## config.mk

```make
export PLATFORM = asap7
export DESIGN_NAME = button_conditioner
export DESIGN_NICKNAME = d
export VERILOG_FILES = /design/src/rtl/button_conditioner.sv
export SDC_FILE = /design/constraint.sdc
export NUM_CORES = 1
export LEC_CHECK = 0
export BUFFER_PORTS_ARGS = -buffer_cell BUFx2_ASAP7_75t_R
export CAP_MARGIN = 10
export CORE_MARGIN = 1
export CORE_UTILIZATION = 60
export CORNER = TC
export DETAILED_ROUTE_END_ITERATION = 8
export PLACE_DENSITY = 0.8
export SETUP_SLACK_MARGIN = 50.0
export SLEW_MARGIN = 20
export SYNTH_ARGS = -nofsm -noshare
export SYNTH_HDL_FRONTEND = slang
export SYNTH_SLANG_ARGS = --single-unit
```

## constraint.sdc

```tcl
# times in ps, capacitances in fF
create_clock -name clk -period 350 [get_ports clk]
set_input_delay 35 -clock clk [delete_from_list [all_inputs] [get_ports clk]]
set_output_delay 35 -clock clk [all_outputs]
set_load 2 [all_outputs]
```

## src/rtl/button_conditioner.sv

```systemverilog
// Push-button conditioner: 2-FF synchroniser, debounce FSM, and single-cycle
// press / release / long-press pulses for the downstream traffic-light controller.
module button_conditioner #(
    parameter int unsigned DEBOUNCE_CYCLES = 1_000_000,
    parameter int unsigned HOLD_CYCLES     = 100_000_000,
    parameter int unsigned CNT_WIDTH       = 27
) (
    input  logic clk,
    input  logic rst,
    input  logic btn_raw,
    output logic btn_level,
    output logic press_pulse,
    output logic release_pulse,
    output logic hold_pulse
);

    localparam logic [CNT_WIDTH-1:0] DEB_LAST  = CNT_WIDTH'(DEBOUNCE_CYCLES - 1);
    localparam logic [CNT_WIDTH-1:0] HOLD_LAST = CNT_WIDTH'(HOLD_CYCLES - 1);

    typedef enum logic [1:0] {
        RELEASED,
        PRESS_WAIT,
        PRESSED,
        RELEASE_WAIT
    } state_t;

    logic                 s1;
    logic                 s2;
    state_t               state;
    state_t               state_n;
    logic [CNT_WIDTH-1:0] deb_cnt;
    logic [CNT_WIDTH-1:0] deb_cnt_n;
    logic [CNT_WIDTH-1:0] hold_cnt;
    logic [CNT_WIDTH-1:0] hold_cnt_n;
    logic                 hold_done;
    logic                 hold_done_n;
    logic                 btn_level_n;
    logic                 press_pulse_n;
    logic                 release_pulse_n;
    logic                 hold_pulse_n;

    // Metastability guard on the asynchronous pin
    always_ff @(posedge clk) begin
        if (rst) begin
            s1 <= 1'b0;
            s2 <= 1'b0;
        end else begin
            s1 <= btn_raw;
            s2 <= s1;
        end
    end

    always_ff @(posedge clk) begin
        if (rst) begin
            state         <= RELEASED;
            deb_cnt       <= '0;
            hold_cnt      <= '0;
            hold_done     <= 1'b0;
            btn_level     <= 1'b0;
            press_pulse   <= 1'b0;
            release_pulse <= 1'b0;
            hold_pulse    <= 1'b0;
        end else begin
            state         <= state_n;
            deb_cnt       <= deb_cnt_n;
            hold_cnt      <= hold_cnt_n;
            hold_done     <= hold_done_n;
            btn_level     <= btn_level_n;
            press_pulse   <= press_pulse_n;
            release_pulse <= release_pulse_n;
            hold_pulse    <= hold_pulse_n;
        end
    end

    always_comb begin
        state_n         = state;
        deb_cnt_n       = deb_cnt;
        hold_cnt_n      = hold_cnt;
        hold_done_n     = hold_done;
        btn_level_n     = btn_level;
        press_pulse_n   = 1'b0;
        release_pulse_n = 1'b0;
        hold_pulse_n    = 1'b0;

        // Hold timer runs through release bounces; an accepted edge below overrides it
        if ((state == PRESSED || state == RELEASE_WAIT) && !hold_done) begin
            if (hold_cnt == HOLD_LAST) begin
                hold_pulse_n = 1'b1;
                hold_done_n  = 1'b1;
            end else begin
                hold_cnt_n = hold_cnt + 1'b1;
            end
        end

        case (state)
            RELEASED: begin
                if (s2) begin
                    state_n   = PRESS_WAIT;
                    deb_cnt_n = CNT_WIDTH'(1);
                end
            end
            PRESS_WAIT: begin
                if (!s2) begin
                    state_n   = RELEASED;
                    deb_cnt_n = '0;
                end else if (deb_cnt == DEB_LAST) begin
                    state_n       = PRESSED;
                    press_pulse_n = 1'b1;
                    btn_level_n   = 1'b1;
                    hold_cnt_n    = '0;
                    hold_done_n   = 1'b0;
                end else begin
                    deb_cnt_n = deb_cnt + 1'b1;
                end
            end
            PRESSED: begin
                if (!s2) begin
                    state_n   = RELEASE_WAIT;
                    deb_cnt_n = CNT_WIDTH'(1);
                end
            end
            RELEASE_WAIT: begin
                if (s2) begin
                    state_n   = PRESSED;
                    deb_cnt_n = '0;
                end else if (deb_cnt == DEB_LAST) begin
                    state_n         = RELEASED;
                    release_pulse_n = 1'b1;
                    btn_level_n     = 1'b0;
                    hold_cnt_n      = '0;
                end else begin
                    deb_cnt_n = deb_cnt + 1'b1;
                end
            end
            default: begin
                state_n = RELEASED;
            end
        endcase
    end

endmodule

```

==> impl_results.md, run 1 <==
- Placed Cells: 446
- Compound-gate portion of the synthesized area: 17.39%
- Fin cells: 509
- Leading area contributor after synthesis: DFFHQNx1
- DP HPWL: 611.2 um
- Setup violators final: 0
- Multi-input gate area: 28.37 sq um
- Final worst slack: 47.38 ps
- Vias in the first global route: 3369
- WHS: 17.23 ps
- WP data arrival: 355 ps
- Die area: 121.9 sq um
- RD Place Congestion: 0.5908
- Power, Total: 0.4024 mW
- Number of synthesized register bits: 63
- Reg-to-reg slack, setup: 47 ps
- Area contributors post-synth: DFFHQNx1 37%, OR3x1 5.0%, OR4x1 5.0%
- DRT antenna net count: 0
- Cts bufs inserted: 9
- Fin Setup TNS: 0 ps
- Core area: 79.87 sq um
- XOR/XNOR Fraction of Synth Area: 5.232%
- CTS clk-pin slew, worst paths: 37 ps
- Clk sinks: 63
- Peak VDD IR: 2.654 mV
- Synth top area share: 37.46%
- Area grow syn2layout: 17.93%
- HP Class: input port to flop
- Post-synthesis simple-gate area fraction: 33.98%
- Vias per cell: 7.485
- Clock network latency to the later pin of the worst-skew pair: 65 ps
- Clock Path Buffers: 2
- FF+latch area: 18.37 sq um
- DRC: 0
- DRT Wirelength: 967 um
- I/O Buffers: 6
- DR pass1 iterations: 4
- Dpl cell area: 51.47 sq um
- Final period utilization: 86.46%
- Unrepaired setup endpoints after global routing: true
- Leak: 59.64 nW
- GRT overflow: 0
- Largest family of logic cells by synthesized area: simple AND/OR/NAND/NOR gates
- Worst slew pin tran: 97.29 ps
- Vias: 3810
- Max_slew headroom: 69.60%
- Global-route wire length before repair: 1506 um
- Diodes inserted: 0
- Worst EP required: 402 ps
- Leading cell type in the layout, fill and taps excluded: DFFHQNx1
- Synthesis Warnings: 1
- Asr flop ratio synth: 0%
- Worst clock skew: 6.320 ps
- Filler cells: 398
- Final core utilization: 72.42%
- Total track usage: 9.466%
- Pre-CTS setup slack: -10.33 ps
- FMAX: 3.304 GHz
- DIE HEIGHT: 11.04 um
- Post-Syn Area: 49.05 sq um
- Post-Syn Nets: 375
- Largest net degree at the start of global routing: 21
- CP Max Fanout: 8
- Adder-Cell Fraction of Synth Area: 0%
- Max Cap Viol: 0
- Die width: 11.04 um
- Initial DRC Count: 72
- Num rows: 33
- WL/cell: 1.900 um
- Htree depth: 3
- Status: complete, no violations
- Clock Tree Root: BUFx2
- CP Capture Type: flop
- Final slew viol count: 0
- CP Class: flop to flop
- Synthesized instance count: 372
- Sequential fraction of the synthesis area: 37.46%
- Synth unique cells: 39
- Pwr dens: 6957 nW/um^2
- Initial core utilization: 61.41%
- CTS tree: built
- Most frequent cells in the layout: 63 x DFFHQNx1, 57 x BUFx3, 32 x INVx1
- Design Area, Final: 57.84 sq um
- Crit start category: flop
- Fraction of layout cells with a size suffix above 1: 39.05%
- Nets@finish: 441
- Fin. Hold Viols: 0
- Boundary Pins: 7
- Syn avg cell area: 0.1318 sq um
- Crit path time final: 302.6 ps
- Prevailing post-synth register cell: DFFHQNx1
[layout make-up]
class / instances / area share, %
Multi-Input combinational cell: 265 / 49.05
Sequential cell: 63 / 31.76
Timing Repair Buffer: 67 / 10.08
Tap cell: 66 / 3.327
Clock buffer: 13 / 2.975
Inverter: 32 / 2.420
Clock inverter: 3 / 0.3781
[per-layer routing]
metal | up-vias | global-route usage (%) | wire (um) | part of all wire, %
M1 | 1497 | - | - | -
M2 | 2031 | 21.49 | 364 | 38
M3 | 259 | 19.94 | 495 | 51
M4 | 23 | 1.840 | 91 | 9.4
M5 | 0 | 2.560 | 16 | 1.7
M6 | 0 | 0 | 0 | 0
M7 | - | 0 | 0 | 0
[state kept, by name, indices dropped and copies added, names as in the netlist]
| signal | cells |
|---|---|
| press_pulse | 1 |
| hold_pulse | 1 |
| deb_cnt | 27 |
| hold_done | 1 |
| release_pulse | 1 |
| state | 2 |
| s1 | 1 |
| btn_level | 1 |
| s2 | 1 |
| hold_cnt | 27 |
[final timing paths]
kind | startpoint | endpoint | cells past startpoint
hold reg to reg | s1$_SDFF_PP0_ | s2$_SDFF_PP0_ | 1
setup reg to reg | hold_cnt[3]$_SDFF_PP0_ | hold_cnt[26]$_SDFF_PP0_ | 5
hold / removal | btn_raw | s1$_SDFF_PP0_ | 4
setup / recovery | hold_cnt[3]$_SDFF_PP0_ | hold_cnt[26]$_SDFF_PP0_ | 5
[synthesized netlist by cell type (6+ instances only)]
| cell | number |
|---|---|
| NOR2x1 | 20 |
| OR5x1 | 11 |
| AO21x1 | 13 |
| DFFHQNx1 | 63 |
| OA211x2 | 9 |
| INVx1 | 32 |
| AND5x1 | 6 |
| AND2x2 | 21 |
| AND3x1 | 18 |
| NAND2x1 | 9 |
| OR4x1 | 24 |
| AOI21x1 | 7 |
| OA21x2 | 10 |
| BUFx2 | 8 |
| OAI21x1 | 19 |
| OR2x2 | 17 |
| AND4x1 | 9 |
| OR3x1 | 28 |
| XOR2x2 | 9 |
| XNOR2x2 | 7 |
[cells by family (layout without fill, tap and decap cells)]
kind of cell,Yosys count,after routing
and+or+nand+nor,173,175
buffers and inverters,48,115
AOI/OAI and AO/OA,72,74
DFF,63,63
xor gates and xnor gates,16,16
[critical path: stages (launching register included)]
cell and delay (ps):
DFFHQNx1 61, OR4x1 54, OR5x2 74, OR5x1 51, XNOR2x2 30, AND2x2 19
[repair_timing]
action / in CTS / in global routing
hold endpoints to repair: 1 / 0
hold buffers: 2 / 0
gates resized for setup: 3 / 4
cloned: 3 / 1
endpoints found under the setup margin: 39 / 22
pin swaps: 9 / 7
setup buffers: 20 / 21
[report_power, final]
part / switching (mW) / internal, mW
combinational: 0.00908 / 0.00471
sequential: 0.000548 / 0.212
clock: 0.0827 / 0.0935
total: 0.0923 / 0.310
Note: power is estimated with default switching activity, not from simulation.
==> run 2: changes to the inputs <==
- MAX_ROUTING_LAYER: not set -> M5
==> run 2 against run 1 <==
  * Register-to-register slack barely moved
  * Hold slack improved by 0.72 ps
  * Clock skew decreased by 0.14 ps
  * Via count decreased by 1.7%
  * Worst setup slack improved by 0.24 ps
  * Highest routed layer unchanged
  * Critical endpoint unchanged
  * Count of clock-buffer cells in the layout grew 1
  * Die area unchanged
  * Cell count fell by 0.79%
  * Largest power group unchanged
  * Largest cell class unchanged
==> impl_results.md, run 2 (synthesis results as in run 1) <==
- DP HPWL: 609.5 um (was 611.2 um)
- Fraction of layout cells with a size suffix above 1: 38.72% (was 39.05%)
- Unrepaired setup endpoints after global routing: true (unchanged)
- Filler cells: 388 (was 398)
- Worst-path cell chain: OR4x1, OR5x2, OR5x1, XNOR2x2, AND2x2 (unchanged)
- DRT antenna net count: 0 (unchanged)
- DR WL M3: 495 um (unchanged)
- Worst slew pin tran: 95.93 ps (was 97.29 ps)
- Max_slew headroom: 70.02% (was 69.60%)
- Clk sinks: 63 (unchanged)
- Worst clock skew: 6.182 ps (was 6.320 ps)
- Die area: 121.9 sq um (unchanged)
- Crit start category: flop (unchanged)
- CP peak stage delay: 74 ps (about the same)
- RD Place Congestion: 0.6254 (was 0.5908)
- FMAX: 3.307 GHz (was 3.304 GHz)
- Pwr dens: 6690 nW/um^2 (was 6957 nW/um^2)
- HP Class: input port to flop (unchanged)
- Power, Total: 0.3836 mW (was 0.4024 mW)
- Switching power: 0.08712 mW (was 0.09235 mW)
- CP Capture Type: flop (unchanged)
- Initial DRC Count: 96 (was 72)
- Clock Path Buffers: 2 (unchanged)
- Max Cap Viol: 0 (unchanged)
- Flop pwr share: 55.4% (was 52.8%)
- Final period utilization: 86.40% (was 86.46%)
- DR WL M4: 75 um (was 91 um)
- CP Buf/Inv Count: 0 (unchanged)
- Fin. Hold Viols: 0 (unchanged)
- Nets@finish: 438 (was 441)
- I/O Buffers: 6 (unchanged)
- Leading cell type in the layout, fill and taps excluded: DFFHQNx1 (unchanged)
- Num rows: 33 (unchanged)
- Logic pwr share: 3.5% (was 3.4%)
- CTS tree: built (unchanged)
- Setup violators final: 0 (unchanged)
- WP data arrival: 355 ps (about the same)
- Dpl cell area: 51.47 sq um (unchanged)
- GRT overflow: 0 (unchanged)
- Clock network latency to the later pin of the worst-skew pair: 64 ps (was 65 ps)
- Total track usage: 12.51% (was 9.466%)
- Leak: 58.75 nW (was 59.64 nW)
- Clk pwr share: 41.1% (was 43.8%)
- Largest delay share family, worst path: simple AND/OR/NAND/NOR gates (unchanged)
- Vias per cell: 7.414 (was 7.485)
- DRT Wirelength: 966 um (was 967 um)
- Die width: 11.04 um (unchanged)
- WHS: 17.96 ps (was 17.23 ps)
- Routed length on M2: 381 um (was 364 um)
- Slowest CP cell: OR5x2 (unchanged)
- Cts bufs inserted: 9 (unchanged)
- Htree depth: 3 (unchanged)
- DIE HEIGHT: 11.04 um (unchanged)
- Final slew viol count: 0 (unchanged)
- Initial core utilization: 61.41% (unchanged)
- Biggest regs: deb_cnt (27), hold_cnt (27), state (2) (unchanged)
- Largest net degree at the start of global routing: 21 (unchanged)
- CTS clk-pin slew, worst paths: 34 ps (was 37 ps)
- Diodes inserted: 0 (unchanged)
- Design Area, Final: 57.33 sq um (was 57.84 sq um)
- Clock Tree Root: BUFx2 (unchanged)
- Vias: 3744 (was 3810)
- Worst EP required: 402 ps (about the same)
- DR pass1 iterations: 4 (unchanged)
- Sw Ratio: 22.71% (was 22.95%)
- Boundary Pins: 7 (unchanged)
- CP Max Fanout: 8 (unchanged)
- Most frequent cells in the layout: 63 x DFFHQNx1, 54 x BUFx3, 32 x INVx1 (was 63 x DFFHQNx1, 57 x BUFx3, 32 x INVx1)
- Status: complete, no violations (unchanged)
- Vias in the first global route: 3319 (was 3369)
- Int Power: 0.2964 mW (was 0.3100 mW)
- Peak VDD IR: 3.035 mV (was 2.654 mV)
- Global-route wire length before repair: 1526 um (was 1506 um)
- Crit path time final: 302.4 ps (was 302.6 ps)
- CP Class: flop to flop (unchanged)
- Area grow syn2layout: 16.89% (was 17.93%)
- WL/cell: 1.913 um (was 1.900 um)
- DRC: 0 (unchanged)
- Core area: 79.87 sq um (unchanged)
run 2: layout make-up:
class	instances	area [sq um]	share of cell area (%)
tap	66	1.925	3.357
clock buffer	14	1.604	2.798
multi-input combinational	265	28.39	49.52
inverter	32	1.400	2.442
sequential	63	18.37	32.04
clock inverter	1	0.07290	0.1272
timing repair buffer	64	5.570	9.715
run 2: final timing paths:
check / start / to / slack [ps] / cells after the start
max: hold_cnt[8]$_SDFF_PP0_ / hold_cnt[26]$_SDFF_PP0_ / 48 / 5
min: rst / deb_cnt[20]$_SDFFE_PP0P_ / 18 / 3
max reg2reg: hold_cnt[8]$_SDFF_PP0_ / hold_cnt[26]$_SDFF_PP0_ / 48 / 5
min reg2reg: s1$_SDFF_PP0_ / s2$_SDFF_PP0_ / 50 / 1
run 2: power groups by stage:
stage	Clock [mW]	Combinational [mW]	Sequential, mW
after CTS	0.157	0.0132	0.212
after global placement	0	0.0119	0.222
final	0.158	0.0136	0.212
after floorplan	0	0.0105	0.222
after global routing	0.164	0.0141	0.212
after detailed placement	0	0.0120	0.222
run 2: per-stage QoR:
step	worst slack, ps	utilization, %	setup TNS (ps)	std cells
after floorplan	46.65	-	0	372
after global placement	-7.195	64.44	-28.33	446
after detailed placement	-10.49	64.44	-39.27	446
after CTS	50.25	69.46	0	486
after global routing	45.41	71.78	0	505
final	47.61	71.78	0	505
run 2: tightest hold or removal path, delay by kind of cell:
kind | cells | cell delay (ps)
buffers and inverters | 2 | 39
AND/OR/NAND/NOR | 1 | 24
run 2: what timing repair did:
action | in CTS | in global routing
hold buffers | 1 | 1
cloned | 3 | 1
endpoints found under the hold margin | 1 | 1
pin swaps | 5 | 9
gates resized for setup | 3 | 5
setup buffers | 21 | 17
endpoints found under the setup margin | 38 | 21
run 2: metal layers:
metal / share of wire (%) / global-route usage, %
M7: 0 / -
M5: 1.4 / 2.560
M3: 51 / 19.72
M4: 7.8 / 2.037
M2: 39 / 22.28
M6: 0 / -
==> run 3: changes to the inputs <==
- PLACE_DENSITY: 0.8 -> not set
- PLACE_DENSITY_LB_ADDON: not set -> 0.05
- SETUP_SLACK_MARGIN: 50.0 -> not set
- clock period: 350 -> 300 ps (I/O delays scaled with it)
==> run 3 against run 2 <==
  * Worst setup slack worse by 46 ps
  * Largest cell class unchanged
  * Sequential cell count stayed put
  * Critical path type unchanged
  * Combinational power is 21% higher
  * Highest routed layer unchanged
==> impl_results.md, run 3 (synthesis results as in run 1) <==
- Status: complete, no violations (unchanged)
- Worst R2R End: hold_cnt[22]$_SDFF_PP0_ (was hold_cnt[26]$_SDFF_PP0_)
- Global-route wire length before repair: 1501 um (was 1526 um)
- R2R depth: 5 (unchanged)
- Most Used Layer, Global Route: M3 (was M2)
- RD Place Congestion: 0.5995 (was 0.6254)
- Grt M4 use: 1.741% (was 2.037%)
- Filler cells: 414 (was 388)
- GR Layer Usage M3: 22.07% (was 19.72%)
- Final period utilization: 99.53% (was 86.40%)
- Fin Setup TNS: 0 ps (unchanged)
- Core area: 79.87 sq um (unchanged)
- DIE HEIGHT: 11.04 um (unchanged)
- Final core utilization: 74.35% (was 71.78%)
- Max_slew headroom: 78.05% (was 70.02%)
- Clock Path Buffers: 2 (unchanged)
- Most frequent cells in the layout: 79 x BUFx3, 62 x DFFHQNx1, 32 x INVx1 (was 63 x DFFHQNx1, 54 x BUFx3, 32 x INVx1)
- Biggest regs: deb_cnt (27), hold_cnt (27), state (2) (unchanged)
- Boundary Pins: 7 (unchanged)
- CP Class: flop to flop (unchanged)
- GRT overflow: 0 (unchanged)
- DR pass1 iterations: 4 (unchanged)
- Final slew viol count: 0 (unchanged)
- Largest net degree at the start of global routing: 15 (was 21)
- Leading cell type in the layout, fill and taps excluded: BUFx3 (was DFFHQNx1)
- CP peak stage delay: 73 ps (was 74 ps)
- Routed length on M2: 346 um (was 381 um)
- DRT antenna net count: 0 (unchanged)
- I/O Buffers: 6 (unchanged)
- Worst EP required: 352 ps (was 402 ps)
- DRC: 0 (unchanged)
- Leak: 64.12 nW (was 58.75 nW)
- Total track usage: 12.21% (was 12.51%)
- HP Class: input port to flop (unchanged)
- Crit path time final: 298.6 ps (was 302.4 ps)
- Num rows: 33 (unchanged)
- Setup violators final: 0 (unchanged)
- Unrepaired setup endpoints after global routing: true (unchanged)
- Htree depth: 3 (unchanged)
- Fin. Hold Viols: 0 (unchanged)
- Vias: 3757 (was 3744)
- Slowest CP cell: OR5x2 (unchanged)
- FMAX: 3.349 GHz (was 3.307 GHz)
- CTS clk-pin slew, worst paths: 36 ps (was 34 ps)
- Hold Path Depth: 3 (unchanged)
- DR WL M3: 527 um (was 495 um)
- Multi-input gate area: 27.96 sq um (was 28.39 sq um)
- FF+latch area: 18.39 sq um (was 18.37 sq um)
- Placed Cells: 492 (was 446)
- Initial core utilization: 61.41% (unchanged)
- Vias in the first global route: 3405 (was 3319)
- WP data arrival: 350 ps (was 355 ps)
- Endpoint, Worst Hold: deb_cnt[16]$_SDFFE_PP0P_ (was deb_cnt[20]$_SDFFE_PP0P_)
- Worst clock skew: 6.406 ps (was 6.182 ps)
- Initial DRC Count: 100 (was 96)
- Worst-path cell chain: OR4x1, OR5x2, OR4x1, XOR2x2, AND2x2 (was OR4x1, OR5x2, OR5x1, XNOR2x2, AND2x2)
- CP Buf/Inv Count: 0 (unchanged)
- Clk sinks: 63 (unchanged)
- Reg-to-reg critical path startpoint: hold_cnt[4]$_SDFF_PP0_ (was hold_cnt[8]$_SDFF_PP0_)
- Worst slew pin tran: 70.24 ps (was 95.93 ps)
- CTS tree: built (unchanged)
- Most used cell, CP: OR4x1
- Peak VDD IR: 2.857 mV (was 3.035 mV)
- DP HPWL: 681.3 um (was 609.5 um)
- Clock Tree Root: BUFx2 (unchanged)
- M2 Usage GRT: 18.88% (was 22.28%)
- Die width: 11.04 um (unchanged)
- Dpl cell area: 55.72 sq um (was 51.47 sq um)
- Clock network latency to the later pin of the worst-skew pair: 64 ps (about the same)
- Diodes inserted: 0 (unchanged)
- Max Cap Viol: 0 (unchanged)
- Die area: 121.9 sq um (unchanged)
- Largest delay share family, worst path: simple AND/OR/NAND/NOR gates (unchanged)
- Cts bufs inserted: 9 (unchanged)
- Crit start category: flop (unchanged)
- DRT Wirelength: 950 um (was 966 um)
- Design Area, Final: 59.38 sq um (was 57.33 sq um)
- Fin cells: 531 (was 505)
- Pwr dens: 7357 nW/um^2 (was 6690 nW/um^2)
- WHS: 7.957 ps (was 17.96 ps)
- Vias per cell: 7.075 (was 7.414)
- Reg-to-reg slack, setup: 1 ps (was 48 ps)
- CP Capture Type: flop (unchanged)
- Area grow syn2layout: 21.08% (was 16.89%)
- WL/cell: 1.789 um (was 1.913 um)
- DR WL M4: 58 um (was 75 um)
- Nets@finish: 463 (was 438)
- CP Max Fanout: 8 (unchanged)
- HP Start: rst (unchanged)
- Fraction of layout cells with a size suffix above 1: 42.15% (was 38.72%)
[run 3: how the worst max path moves through the flow]
stage	from	endpoint	slack, ps	depth (start not counted)
6_report	hold_cnt[4]$_SDFF_PP0_	hold_cnt[22]$_SDFF_PP0_	1	5
5_1_grt	hold_cnt[4]$_SDFF_PP0_	hold_cnt[22]$_SDFF_PP0_	-4	5
4_1_cts	hold_cnt[7]$_SDFF_PP0_	hold_cnt[26]$_SDFF_PP0_	0.3	5
3_5_place_dp	hold_cnt[5]$_SDFF_PP0_	hold_cnt[26]$_SDFF_PP0_	-11	5
3_3_place_gp	hold_cnt[5]$_SDFF_PP0_	hold_cnt[26]$_SDFF_PP0_	-8	5
2_1_floorplan	hold_cnt[0]$_SDFF_PP0_	hold_cnt[21]$_SDFF_PP0_	-3	6
[run 3: cell type report]
cell class,count,area share (%)
clock inverters,4,0.5401
clock buffers,12,2.087
well taps,66,3.241
inverters,32,2.357
repair buffers,92,13.72
multi-input cells,262,47.09
flip-flops and latches,63,30.96
[run 3: worst register-to-register path, stage by stage (launching register included)]
cell	delay, ps
DFFHQNx1	61
OR4x1	53
OR5x2	74
OR4x1	45
XOR2x2	35
AND2x2	19
[run 3: power breakdown]
group          internal, mW  switching (mW)
Combinational       0.00611          0.0104
Sequential            0.247        0.000581
Clock                0.0756          0.0972
Total                 0.329           0.108
[run 3: metrics by stage]
| stage | setup WS, ps | total power [mW] |
|---|---|---|
| after CTS | 0.2696 | 0.4371 |
| after global routing | -4.246 | 0.4452 |
| after floorplan | -3.355 | 0.2712 |
| final | 1.415 | 0.4369 |
| after global placement | -7.918 | 0.2741 |
| after detailed placement | -10.55 | 0.2741 |
[run 3: layer usage]
metal,part of all wire (%),vias to the layer above
M1,-,1533
M2,36,2031
M3,55,170
M4,6.1,23
M5,1.8,0
M6,0,0
M7,0,-
[run 3: timing repair]
action,in CTS,in global routing
hold buffers,3,0
resized for setup,2,2
endpoints found under the setup margin,19,17
cloned,0,1
setup buffers,4,15
pin swaps,2,11
hold endpoints to repair,5,0
